[src/rtl/seq_mult_sm_pkg.sv]
// Shared widths, FSM state encoding and the control bundle of the sequential multiplier.
package seq_mult_sm_pkg;

  localparam int DW  = 8;
  localparam int DW2 = 2 * DW;
  localparam int CW  = $clog2(DW);

  typedef logic [DW-1:0]  data_t;
  typedef logic [DW2-1:0] product_t;
  typedef logic [CW:0]    count_t;

  typedef enum logic [1:0] {
    IDLE      = 2'd0,
    INIT      = 2'd1,
    ADD_SHIFT = 2'd2,
    DONE      = 2'd3
  } state_t;

  // Per-cycle decisions of the controller, consumed by the datapath registers.
  typedef struct packed {
    logic   load;
    logic   ready;
    logic   clean;
    logic   done;
    state_t state;
  } ctrl_t;

endpackage

[src/rtl/seq_mult_sm_mag_sign_conv.sv]
// Combinational conditional negate: magnitude of a two's-complement value, or a forced negate.
// Zero latency; no handshake, purely combinational.
module mag_sign_conv #(
  parameter int W = 8
) (
  input  logic [W-1:0] val,
  input  logic         signed_mode,
  input  logic         neg_req,
  output logic [W-1:0] mag,
  output logic         sgn
);

  // Most negative input wraps to 2^(W-1), which is its correct unsigned magnitude.
  always_comb begin
    sgn = (signed_mode & val[W-1]) | neg_req;
    mag = sgn ? ((~val) + W'(1)) : val;
  end

endmodule

[src/rtl/seq_mult_sm.sv]
// Shift-add multiplier, signed or unsigned: done DW+2 cycles after start (fewer with early exit).
// One operation in flight; start is only taken while ready, clean aborts from any state.
module seq_mult_sm #(
  parameter int DW         = 8,
  parameter int EARLY_TERM = 1
) (
  input  logic          clk,
  input  logic          rst,
  input  logic          start,
  input  logic          clean,
  input  logic          signed_mode,
  input  logic [DW-1:0] multiplicand,
  input  logic [DW-1:0] multiplier,
  output logic          ready,
  output logic          done,
  output logic [2*DW-1:0] product,
  output logic          sign
);

  import seq_mult_sm_pkg::*;

  localparam int PW   = 2 * DW;
  localparam int CNTW = $clog2(DW);

  typedef logic [CNTW:0] cnt_t;

  state_t          state;
  ctrl_t           ctrl;

  logic [DW-1:0]   a_q;
  logic [DW-1:0]   b_q;
  logic            smode_q;
  logic [DW-1:0]   mag_a;
  logic [DW-1:0]   mag_b;
  logic            sgn_a;
  logic            sgn_b;

  logic [PW-1:0]   acc;
  logic [PW-1:0]   acc_nxt;
  logic [PW-1:0]   mltnd;
  logic [DW-1:0]   mlter;
  logic [DW-1:0]   mlter_nxt;
  cnt_t            cnt;
  logic            res_sign;
  logic            last_iter;

  logic [PW-1:0]   prod_nxt;
  logic            prod_neg;
  logic            sign_nxt;

  mag_sign_conv #(.W(DW)) u_mag_a (
    .val         (a_q),
    .signed_mode (smode_q),
    .neg_req     (1'b0),
    .mag         (mag_a),
    .sgn         (sgn_a)
  );

  mag_sign_conv #(.W(DW)) u_mag_b (
    .val         (b_q),
    .signed_mode (smode_q),
    .neg_req     (1'b0),
    .mag         (mag_b),
    .sgn         (sgn_b)
  );

  // Final sign application on the accumulator value produced by the last iteration.
  mag_sign_conv #(.W(PW)) u_prod (
    .val         (acc_nxt),
    .signed_mode (1'b0),
    .neg_req     (res_sign),
    .mag         (prod_nxt),
    .sgn         (prod_neg)
  );

  assign sign_nxt = prod_neg & (acc_nxt != '0);

  always_comb begin
    acc_nxt   = mlter[0] ? (acc + mltnd) : acc;
    mlter_nxt = mlter >> 1;
    last_iter = (cnt == cnt_t'(DW - 1)) || ((EARLY_TERM != 0) && (mlter_nxt == '0));

    ctrl       = '0;
    ctrl.state = state;
    ctrl.clean = clean;

    case (state)
      IDLE: begin
        ctrl.ready = 1'b1;
        if (start && !clean) begin
          ctrl.load  = 1'b1;
          ctrl.state = INIT;
        end
      end
      INIT:      ctrl.state = ADD_SHIFT;
      ADD_SHIFT: if (last_iter) ctrl.state = DONE;
      DONE: begin
        ctrl.done  = 1'b1;
        ctrl.state = IDLE;
      end
      default:   ctrl.state = IDLE;
    endcase

    if (clean) ctrl.state = IDLE;
  end

  assign ready = ctrl.ready;
  assign done  = ctrl.done;

  always_ff @(posedge clk or negedge rst) begin
    if (!rst) begin
      state    <= IDLE;
      a_q      <= '0;
      b_q      <= '0;
      smode_q  <= 1'b0;
      acc      <= '0;
      mltnd    <= '0;
      mlter    <= '0;
      cnt      <= '0;
      res_sign <= 1'b0;
      product  <= '0;
      sign     <= 1'b0;
    end else begin
      state <= ctrl.state;
      if (ctrl.clean) begin
        a_q      <= '0;
        b_q      <= '0;
        smode_q  <= 1'b0;
        acc      <= '0;
        mltnd    <= '0;
        mlter    <= '0;
        cnt      <= '0;
        res_sign <= 1'b0;
        product  <= '0;
        sign     <= 1'b0;
      end else begin
        if (ctrl.load) begin
          a_q     <= multiplicand;
          b_q     <= multiplier;
          smode_q <= signed_mode;
        end
        case (state)
          INIT: begin
            acc      <= '0;
            mltnd    <= {{DW{1'b0}}, mag_a};
            mlter    <= mag_b;
            cnt      <= '0;
            res_sign <= sgn_a ^ sgn_b;
          end
          ADD_SHIFT: begin
            acc   <= acc_nxt;
            mltnd <= mltnd << 1;
            mlter <= mlter_nxt;
            cnt   <= cnt + cnt_t'(1);
            // Result is registered on entry to DONE so it is valid while done is high.
            if (last_iter) begin
              product <= prod_nxt;
              sign    <= sign_nxt;
            end
          end
          default: ;
        endcase
      end
    end
  end

endmodule
[config.mk]
export PLATFORM = asap7
export DESIGN_NAME = seq_mult_sm
export DESIGN_NICKNAME = d
export VERILOG_FILES = /design/src/rtl/seq_mult_sm_pkg.sv /design/src/rtl/seq_mult_sm_mag_sign_conv.sv /design/src/rtl/seq_mult_sm.sv
export SDC_FILE = /design/constraint.sdc
export NUM_CORES = 1
export LEC_CHECK = 0
export ABC_CLOCK_PERIOD_IN_PS = 740
export BUFFER_PORTS_ARGS = -buffer_cell BUFx2_ASAP7_75t_R
export CAP_MARGIN = 20
export CELL_PAD_IN_SITES_DETAIL_PLACEMENT = 0
export CELL_PAD_IN_SITES_GLOBAL_PLACEMENT = 1
export CORE_ASPECT_RATIO = 1.25
export CORE_MARGIN = 1.2
export CORE_UTILIZATION = 26
export CORNER = WC
export CTS_CLUSTER_DIAMETER = 50
export DETAILED_ROUTE_END_ITERATION = 10
export PLACE_DENSITY = 0.61
export SLEW_MARGIN = 0
export SYNTH_ARGS = -nofsm -noshare
export SYNTH_HDL_FRONTEND = slang
export SYNTH_SLANG_ARGS = --single-unit
[constraint.sdc]
# times in ps, capacitances in fF
create_clock -name clk -period 740 [get_ports clk]
set_input_delay 185 -clock clk [delete_from_list [all_inputs] [get_ports clk]]
set_output_delay 185 -clock clk [all_outputs]
set_load 1 [all_outputs]
[Word-level counts from Yosys, hierarchy flattened]
Index checks and enable logic that the tools add are counted.
Storage, ports and cells
  register bits after elaboration: 81
  output and inout bits: 19
  logic and storage cells: 75
Cells by class
  add/sub/neg operators: 5
  equal/unequal tests: 6
  mux-type cells: 33
  bitwise logic cells: 7
  reductions and logical operators: 13
Operators with widths (number)
  $mux W16: 7
  $pmux W16 S2: 2
  $mux W8: 7
  $add A16 B1 Y16 const B: 1
  $add A16 B16 Y16: 1
  $add A8 B1 Y8 const B: 2
  $not A16 Y16: 1
  $not A8 Y8: 2
  $pmux W8 S2: 1
  $reduce_bool A16 Y1: 1
  $mux W1: 9
  $logic_not A8 Y1: 1
  $mux W2: 4
  $pmux W2 S4: 1
  $pmux W4 S2: 1
  $reduce_bool A2 Y1: 4
  $ne A3 B3 Y1 const B: 2
  $add A4 B1 Y4 const B: 1
  $eq A2 B2 Y1 const B: 2
  $eq A4 B3 Y1 const B: 1
  $mux W4: 1
  $reduce_and A2 Y1: 2
  $and A1 B1 Y1: 3
  $reduce_bool A3 Y1: 1
  6 further kinds: 6

[Longest topological paths before layout]
Gate-level depths: netlist (run 1).
  depth in word-level cells: 8
  gate-level depth with buffers: 13
  mapped depth without buffers: 11

[Modules after synthesis]
From an unflattened synthesis (run 1), not the netlist that was laid out.
Unflattened totals
  cell total of the unflattened synthesis: 682
  area total of the unflattened synthesis: 90.673 um^2
Modules (own cells, without submodules)
  seq_mult_sm: times used 1, cells an instance 596, area each 80.263 um^2
  mag_sign_conv at u_prod: times used 1, cells an instance 46, area each 5.657 um^2
  mag_sign_conv at u_mag_a ...: times used 2, cells an instance 20, area each 2.377 um^2

[Worst setup path after synthesis (run 1)]
OpenSTA, ideal clock, no wires.
  path type: reg2reg
  start point: register mltnd[1]
  end point: register product[15]
  setup time: 10.9 ps
  arrival: 718.8 ps
  data required time: 729.1 ps
  path slack: 10.3 ps
  cell stages (with the launch flop): 13
  cells stage by stage: DFFASRHQNx1 INVx1 FAx1 MAJx2 OA211x2 OR4x1 OA211x2 AO221x2 AND5x2 AND4x2 OR3x1 AO32x1 BUFx3
On the way
  cells in the longest elaborated chain, start to end: 8
RTL lines
  start, declared: line seq_mult_sm.sv:40  | logic [PW-1:0] mltnd;
  start signal, assigned: line seq_mult_sm.sv:145  | mltnd <= {{DW{1'b0}}, mag_a};
  start signal, assigned: line seq_mult_sm.sv:152  | mltnd <= mltnd << 1;
  $add A16 B16 Y16 *: line seq_mult_sm.sv:79  | acc_nxt = mlter[0] ? (acc + mltnd) : acc;
  $mux W16 *: line seq_mult_sm.sv:79
  $not A16 Y16: line seq_mult_sm_mag_sign_conv.sv:16  | mag = sgn ? ((~val) + W'(1)) : val;
  $add A16 B1 Y16: line seq_mult_sm_mag_sign_conv.sv:16
  $mux W16 *: line seq_mult_sm_mag_sign_conv.sv:16
  $mux W16 *: line seq_mult_sm.sv:156  | if (last_iter) begin
  $mux W16 *: line seq_mult_sm.sv:142  | case (state)
  $mux W16 *: line seq_mult_sm.sv:125  | if (ctrl.clean) begin
  end signal, assigned: line seq_mult_sm.sv:157  | product <= prod_nxt;
  end, declared: line seq_mult_sm.sv:16  | output logic [2*DW-1:0] product,
Every way passes the cells marked *; elsewhere a longest branch is shown, timed or not. The select of a mux whose other input is x is not followed.
A chain may end at the register's enable or synchronous reset.

[Final worst setup path (run 1)]
  start point: register acc[1]
  end point: register product[15]
On the way
  cells in the longest elaborated chain, start to end: 8
RTL lines
  start, declared: line seq_mult_sm.sv:38  | logic [PW-1:0] acc;
  start signal, assigned: line seq_mult_sm.sv:151  | acc <= acc_nxt;
  $add A16 B16 Y16: line seq_mult_sm.sv:79
  $mux W16 *: line seq_mult_sm.sv:79
  $not A16 Y16: line seq_mult_sm_mag_sign_conv.sv:16
  $add A16 B1 Y16: line seq_mult_sm_mag_sign_conv.sv:16
  $mux W16 *: line seq_mult_sm_mag_sign_conv.sv:16
  $mux W16 *: line seq_mult_sm.sv:156
  $mux W16 *: line seq_mult_sm.sv:142
  $mux W16 *: line seq_mult_sm.sv:125
Marked as above.

==> results of run 1 <==
-- how the worst max path moves through the flow --
stage | start | end | depth (start not counted)
floorplan | mltnd[1] | product[15] | 12
global placement | acc[1] | product[15] | 11
detailed placement | acc[1] | product[15] | 11
CTS | acc[1] | product[15] | 11
global route | acc[1] | product[15] | 11
finish | acc[1] | product[15] | 11
-- kinds of logic (layout without fill, tap and decap cells) --
kind of cell / count (synthesis) / count (layout) / share of synthesized area
AO/OA/AOI/OAI: 197 / 197 / 0.259
XOR/XNOR: 51 / 51 / 0.0881
other: 1 / 81 / 0.000468
adder cells (fa/ha/maj): 5 / 5 / 0.00779
flip-flops: 81 / 81 / 0.328
AND/OR/NAND/NOR: 204 / 204 / 0.204
buffers and inverters: 150 / 142 / 0.112
-- registers in the layout (all words and copies together) (netlist names) --
register	count
cnt	4
mltnd	16
a_q	8
smode_q	1
sign	1
res_sign	1
mlter	8
product	16
state	2
b_q	8
acc	16
-- through the flow --
stage / utilization / hold slack (ps) / std cells / area (um^2)
2_1_floorplan: - / 79.4 / 769 / 97.0
3_3_place_gp: 0.281 / 86.2 / 900 / 98.7
3_5_place_dp: 0.281 / 86.6 / 900 / 98.7
4_1_cts: 0.286 / 86.1 / 915 / 101
5_1_grt: 0.286 / 87.8 / 915 / 101
6_report: 0.286 / 84.1 / 915 / 101
-- critical path, cell delays in order, from the launching register on --
cell and delay [ps]:
DFFASRHQNx1_ASAP7_75t_R 98, INVx1_ASAP7_75t_R 42, FAx1_ASAP7_75t_R 47, MAJx2_ASAP7_75t_R 58, OA211x2_ASAP7_75t_R 58, OR4x1_ASAP7_75t_R 82, AOI22x1_ASAP7_75t_R 27, AO221x2_ASAP7_75t_R 61
AND5x2_ASAP7_75t_R 74, AND4x2_ASAP7_75t_R 65, OR3x1_ASAP7_75t_R 28, AO32x1_ASAP7_75t_R 35
-- power groups by stage --
stage | clock (mW) | sequential [mW] | combinational (mW)
2_1_floorplan | 0 | 0.0720 | 0.0551
3_3_place_gp | 0 | 0.0747 | 0.0602
3_5_place_dp | 0 | 0.0747 | 0.0602
4_1_cts | 0.0659 | 0.0727 | 0.0603
5_1_grt | 0.0691 | 0.0733 | 0.0635
6_report | 0.0645 | 0.0726 | 0.0599
-- final cells by class --
type | instances | share of cell area
multi-input combinational | 457 | 0.520
timing repair buffer | 65 | 0.0497
tie | 81 | 0.0352
inverter | 62 | 0.0270
clock buffer | 10 | 0.0112
tap | 154 | 0.0447
sequential | 81 | 0.305
clock inverter | 5 | 0.00667
-- per-layer routing --
layer	wire [um]	global-route usage	vias up
M2	792	0.118	3752
M3	1130	0.124	235
M4	111	0.0115	32
M7	0	0	-
M1	-	-	2443
M6	0	0	0
M5	39	0.0141	0
-- placed cells by master (no fill, tap or decap), types with 5 or more instances in the layout --
cell / synthesis / layout
AND2x2_ASAP7_75t_R: 24 / 24
AND3x1_ASAP7_75t_R: 34 / 34
AND4x1_ASAP7_75t_R: 7 / 7
AO211x2_ASAP7_75t_R: 5 / 5
AO21x1_ASAP7_75t_R: 47 / 47
AO32x1_ASAP7_75t_R: 27 / 27
AOI211x1_ASAP7_75t_R: 8 / 8
AOI21x1_ASAP7_75t_R: 8 / 8
BUFx2_ASAP7_75t_R: 68 / 60
BUFx4_ASAP7_75t_R: 1 / 10
DFFASRHQNx1_ASAP7_75t_R: 81 / 81
INVx1_ASAP7_75t_R: 62 / 62
NAND2x1_ASAP7_75t_R: 40 / 40
NOR2x1_ASAP7_75t_R: 25 / 25
NOR3x1_ASAP7_75t_R: 6 / 6
OA211x2_ASAP7_75t_R: 25 / 25
OA21x2_ASAP7_75t_R: 13 / 13
OAI21x1_ASAP7_75t_R: 16 / 16
OAI22x1_ASAP7_75t_R: 28 / 28
OR2x2_ASAP7_75t_R: 16 / 16
OR3x1_ASAP7_75t_R: 35 / 35
TIEHIx1_ASAP7_75t_R: 1 / 81
XNOR2x2_ASAP7_75t_R: 30 / 30
XOR2x2_ASAP7_75t_R: 17 / 17
==> flow_summary.yaml, run 1 <==
clock_tree:
  cts_made_buffers: 9
  ctsRootBufferMaster: "BUFx4_ASAP7_75t_R"
  cts_tree: "done"
  numClockSinks: 81
  clk_latency_ps: 99
  cts_max_path_buffers: 2
  post_cts_hold_buffer_count: 0
  htree_num_levels: 3
  post_cts.repair.setup_buffers: 0
  cts_resized: 0
  cts.reportedPaths.clkPinSlew_ps: 43
timing:
  finalMaxSlewViolations: 0
  number_of_setup_violations_in_the_final_report: 0
  grt_setup_unrepaired: "false"
  timing.final.crit_period_ps: 705
  final_min_period_over_clock_period: 0.953
  fmax_ghz: 1.42
  setup_total_negative_slack_ps: 0
  timing.final.hold_violations: 0
  finalWorstSetupSlack_ps: 34.7
  slew_headroom: 0.317
  worstMarginPinSlew_ps: 219
  clk_skew_ps: 7.70
global_routing:
  grt.overflow.total: 0
  wire_length_of_the_first_global_routing_pass_mm: 3.22
  grt_util_all_layers: 0.0556
  first_global_vias: 6077
  grt_start_max_net_pins: 57
route:
  drt-vias-per-instance: 7.06
  drc: 0
  drt_pass1_iterations: 3
  drt_first_iter_violations: 175
  routed_wl_mm: 2.07
  wire_length_per_cell_um: 2.27
  dr_total_vias: 6462
  postRouteAntennaNets: 0
floorplan:
  starting_density_of_the_core: 0.266
  core_region_area_um2: 351
  die_height_um: 23.6
  die_width_um: 19.4
  boundaryPins: 40
  std_cell_rows: 77
  die_area_um2: 457
critical_path:
  worst-r2r-cell-count: 11
  crit_path_max_fanout: 5
  ff2ff_setup_slack_ps: 35
  worst-endpoint-required_ps: 808
  worstSetupPathType: "register to register"
  worst_r2r_startpoint: "acc[1]"
  timing.critical_path.from_type: "register"
  reg2reg_to: "product[15]"
  endpoint_kind_of_the_worst_setup_timing_path: "register"
  worst-endpoint-arrival_ps: 774
placed_design:
  dpl_worst_slack_ps: 42.5
  port-buffer-count: 39
  gp_congestion: 0.534
  place_hpwl_mm: 1.54
pwr:
  irDropWorstVdd_mv: 0.831
  power.static_leakage_nw: 1080
  clock_group_share_of_total_power: 0.327
  post-layout-total-power_uw: 197
  seqPwrFrac: 0.369
  power.share.switching: 0.411
  power.combinational.fraction: 0.304
  power.net_switching_uw: 81.0
  power_density_nw_per_um2: 1960
  p_int_uw: 115
final_layout:
  share_of_post_route_cells_with_drive_strength_above_1: 0.302
  finalNetCount: 779
  fillerInstances: 1649
  multi_input_area_um2: 52.3
  syn2layout_area_growth_pct: 7.47
  diodes: 0
  layout.area.seq_um2: 30.7
yosys:
  yosys.cell_count.top_type: "DFFASRHQNx1_ASAP7_75t_R"
  yosysTopAreaCell: "DFFASRHQNx1_ASAP7_75t_R"
  synthesis.instances: 689
  synth-seq-area-share: 0.328
  ys_top_cells_by_area: "DFFASRHQNx1_ASAP7_75t_R (33%), BUFx2_ASAP7_75t_R (5.3%), XNOR2x2_ASAP7_75t_R (5.1%), AO21x1_ASAP7_75t_R (4.4%), OAI22x1_ASAP7_75t_R (4.4%)"
  synth_top_flop_cell: "DFFASRHQNx1_ASAP7_75t_R"
  warnings_from_yosys: 1
  post-synth-top-area-fraction: 0.328
  ys_ff_latch: 81
  synth.cell_area_um2: 93.5
  synth_common_cells: "DFFASRHQNx1_ASAP7_75t_R (81), BUFx2_ASAP7_75t_R (68), INVx1_ASAP7_75t_R (62)"
  netlist-cell-type-count: 51
  synthesis.area_per_instance_um2: 0.136
  postSynth.asyncResetShare: 1.00
run:
  max_cap_viol: 0
worst_hold_path:
  hold_path_startpoint: "product[13]"
  worstHoldPathCells: 1
  min_path_type: "register to register"
  hold_end: "product[13]"
run_status:
  outcome: "completed"
Note: power is estimated with default switching activity, not from simulation.
==> inputs of run 2 (changes only) <==
--- a/config.mk
+++ b/config.mk
@@ -8,15 +8,13 @@
 export ABC_CLOCK_PERIOD_IN_PS = 740
 export BUFFER_PORTS_ARGS = -buffer_cell BUFx2_ASAP7_75t_R
 export CAP_MARGIN = 20
-export CELL_PAD_IN_SITES_DETAIL_PLACEMENT = 0
-export CELL_PAD_IN_SITES_GLOBAL_PLACEMENT = 1
 export CORE_ASPECT_RATIO = 1.25
 export CORE_MARGIN = 1.2
 export CORE_UTILIZATION = 26
 export CORNER = WC
 export CTS_CLUSTER_DIAMETER = 50
 export DETAILED_ROUTE_END_ITERATION = 10
-export PLACE_DENSITY = 0.61
+export PLACE_DENSITY = 0.54
 export SLEW_MARGIN = 0
 export SYNTH_ARGS = -nofsm -noshare
 export SYNTH_HDL_FRONTEND = slang
==> run 2 against run 1 <==
Effect of this change:
- cell count rose by 0.11%
- core utilization fell by 0.087 points
- sequential share of layout area rose by 0.093 points
- flip-flop and latch count did not move
- critical path type unchanged
- hold slack improved by 2.4 ps
- wire length fell by 3.1%
- first-iteration DRC count fell by 33%
- combinational power barely moved
- setup slack improved by 5.7 ps
- fmax rose by 0.81%
- clock-buffer cell count rose by 1
- largest power group unchanged
- cell area fell by 0.30%
==> flow_summary.yaml, run 2 (same netlist as run 1, synthesis figures left out) <==
run_status:
  outcome: "completed"
final_layout:
  fillerInstances: 1594
  share_of_post_route_cells_with_drive_strength_above_1: 0.303
  diodes: 0
  finalNetCount: 780
  largest_registers: "acc (16), mltnd (16), product (16)"
  commonest_non_fill_non_tap_cells_in_the_layout: "DFFASRHQNx1_ASAP7_75t_R (81), TIEHIx1_ASAP7_75t_R (81), BUFx2_ASAP7_75t_R (63)"
  syn2layout_area_growth_pct: 7.14
pwr:
  clock_group_share_of_total_power: 0.316
  power.net_switching_uw: 77.5
  power_density_nw_per_um2: 1930
  irDropWorstVdd_mv: 0.832
  power.combinational.fraction: 0.309
  power.static_leakage_nw: 1080
  p_int_uw: 115
  seqPwrFrac: 0.375
  power.share.switching: 0.401
timing:
  finalMaxSlewViolations: 0
  worstMarginPinSlew_ps: 215
  timing.final.crit_period_ps: 700
  fmax_ghz: 1.43
  hold_slack_ps: 86.5
  grt_setup_unrepaired: "false"
  setup_total_negative_slack_ps: 0
  clk_skew_ps: 8.48
  timing.final.hold_violations: 0
  final_min_period_over_clock_period: 0.945
  slew_headroom: 0.328
  number_of_setup_violations_in_the_final_report: 0
critical_path:
  critical_path.max_stage_delay_ps: 97
  timing.critical_path.from_type: "register"
  crit_path_max_fanout: 5
  worst-r2r-cell-count: 11
  worst_r2r_startpoint: "acc[1]"
  worstSetupPathType: "register to register"
  reg2reg_to: "product[15]"
  worst-endpoint-required_ps: 808
  crit_path_cell_trace: "INVx1 -> FAx1 -> MAJx2 -> OA211x2 -> OR4x1 -> AOI22x1 -> AO221x2 -> AND5x2 -> AND4x2 -> OR3x1 -> AO32x1"
  ff2ff_setup_slack_ps: 40
  endpoint_kind_of_the_worst_setup_timing_path: "register"
  worst_path_max_delay_cell: "DFFASRHQNx1_ASAP7_75t_R"
  worst-endpoint-arrival_ps: 768
worst_hold_path:
  min_path_type: "register to register"
  worstHoldPathCells: 1
  hold_path_startpoint: "acc[15]"
  hold_end: "acc[15]"
global_routing:
  grt_start_max_net_pins: 45
  grt.overflow.total: 0
  wire_length_of_the_first_global_routing_pass_mm: 3.17
  first_global_vias: 6072
  grt_util_all_layers: 0.0544
route:
  drc: 0
  routed_wl_mm: 2.01
  wire_length_per_cell_um: 2.19
  drt_pass1_iterations: 4
  drt_first_iter_violations: 118
  m4RoutedLength_um: 125
  wirelength_m2_um: 780
  dr_total_vias: 6430
  drt-vias-per-instance: 7.02
  postRouteAntennaNets: 0
  m3RoutedLength_mm: 1.07
clock_tree:
  htree_num_levels: 3
  post_cts.repair.setup_buffers: 0
  cts_max_path_buffers: 2
  post_cts_hold_buffer_count: 0
  cts_made_buffers: 9
  clk_latency_ps: 97
  ctsRootBufferMaster: "BUFx4_ASAP7_75t_R"
  cts.reportedPaths.clkPinSlew_ps: 36
  cts_resized: 0
  numClockSinks: 81
  cts_tree: "done"
placed_design:
  port-buffer-count: 39
  gp_congestion: 0.562
  place_hpwl_mm: 1.53
run:
  max_cap_viol: 0
floorplan:
  starting_density_of_the_core: 0.266
  boundaryPins: 40
  die_height_um: 23.6
  die_area_um2: 457
  core_region_area_um2: 351
  std_cell_rows: 77
  die_width_um: 19.4
run 2: cell type report:
class | count | area [um^2] | share of cell area
clock buffer | 11 | 1.20 | 0.0119
clock inverter | 4 | 0.335 | 0.00335
inverter | 62 | 2.71 | 0.0271
multi-input combinational | 457 | 52.3 | 0.522
sequential | 81 | 30.7 | 0.306
tap | 154 | 4.49 | 0.0448
tie | 81 | 3.54 | 0.0354
timing repair buffer | 66 | 4.96 | 0.0495
run 2: power groups by stage:
stage                     clock network [mW]  registers, mW  logic (mW)
after floorplan                            0         0.0720      0.0551
after global placement                     0         0.0745      0.0599
after detailed placement                   0         0.0745      0.0600
after CTS                             0.0625         0.0726      0.0601
after global routing                  0.0655         0.0732      0.0632
final                                 0.0611         0.0725      0.0596
run 2: critical path, delay by kind of cell (launching register included):
kind                       cells  cell delay [ps]
buffers and inverters          1               42
DFF                            1               97
adders and majority gates      2              105
AOI/OAI and AO/OA              4              180
and+or+nand+nor                4              248
run 2: layer usage:
metal / share of wire / global-route usage / vias up
M4: 0.062 / 0.0143 / 29
M1: - / - / 2446
M6: 0 / 0 / 0
M5: 0.014 / 0.0109 / 0
M7: 0 / 0 / -
M3: 0.53 / 0.120 / 280
M2: 0.39 / 0.118 / 3675
run 2: worst max-delay path by stage:
stage / startpoint / endpoint / slack (ps)
6_report: acc[1] / product[15] / 40
5_1_grt: acc[1] / product[15] / 14
4_1_cts: acc[1] / product[15] / 38
3_5_place_dp: acc[1] / product[15] / 42
3_3_place_gp: acc[1] / product[15] / 45
2_1_floorplan: mltnd[1] / product[15] / 10
run 2: through the flow:
stage,cells,setup WS (ps),power (mW),cell area [um^2],util
finish,916,40.3,0.193,100,0.285
detailed placement,901,41.9,0.135,98.7,0.281
floorplan,769,10.3,0.127,97.0,-
global placement,901,45.4,0.134,98.7,0.281
CTS,916,38.4,0.195,100,0.285
global route,916,14.4,0.202,100,0.285
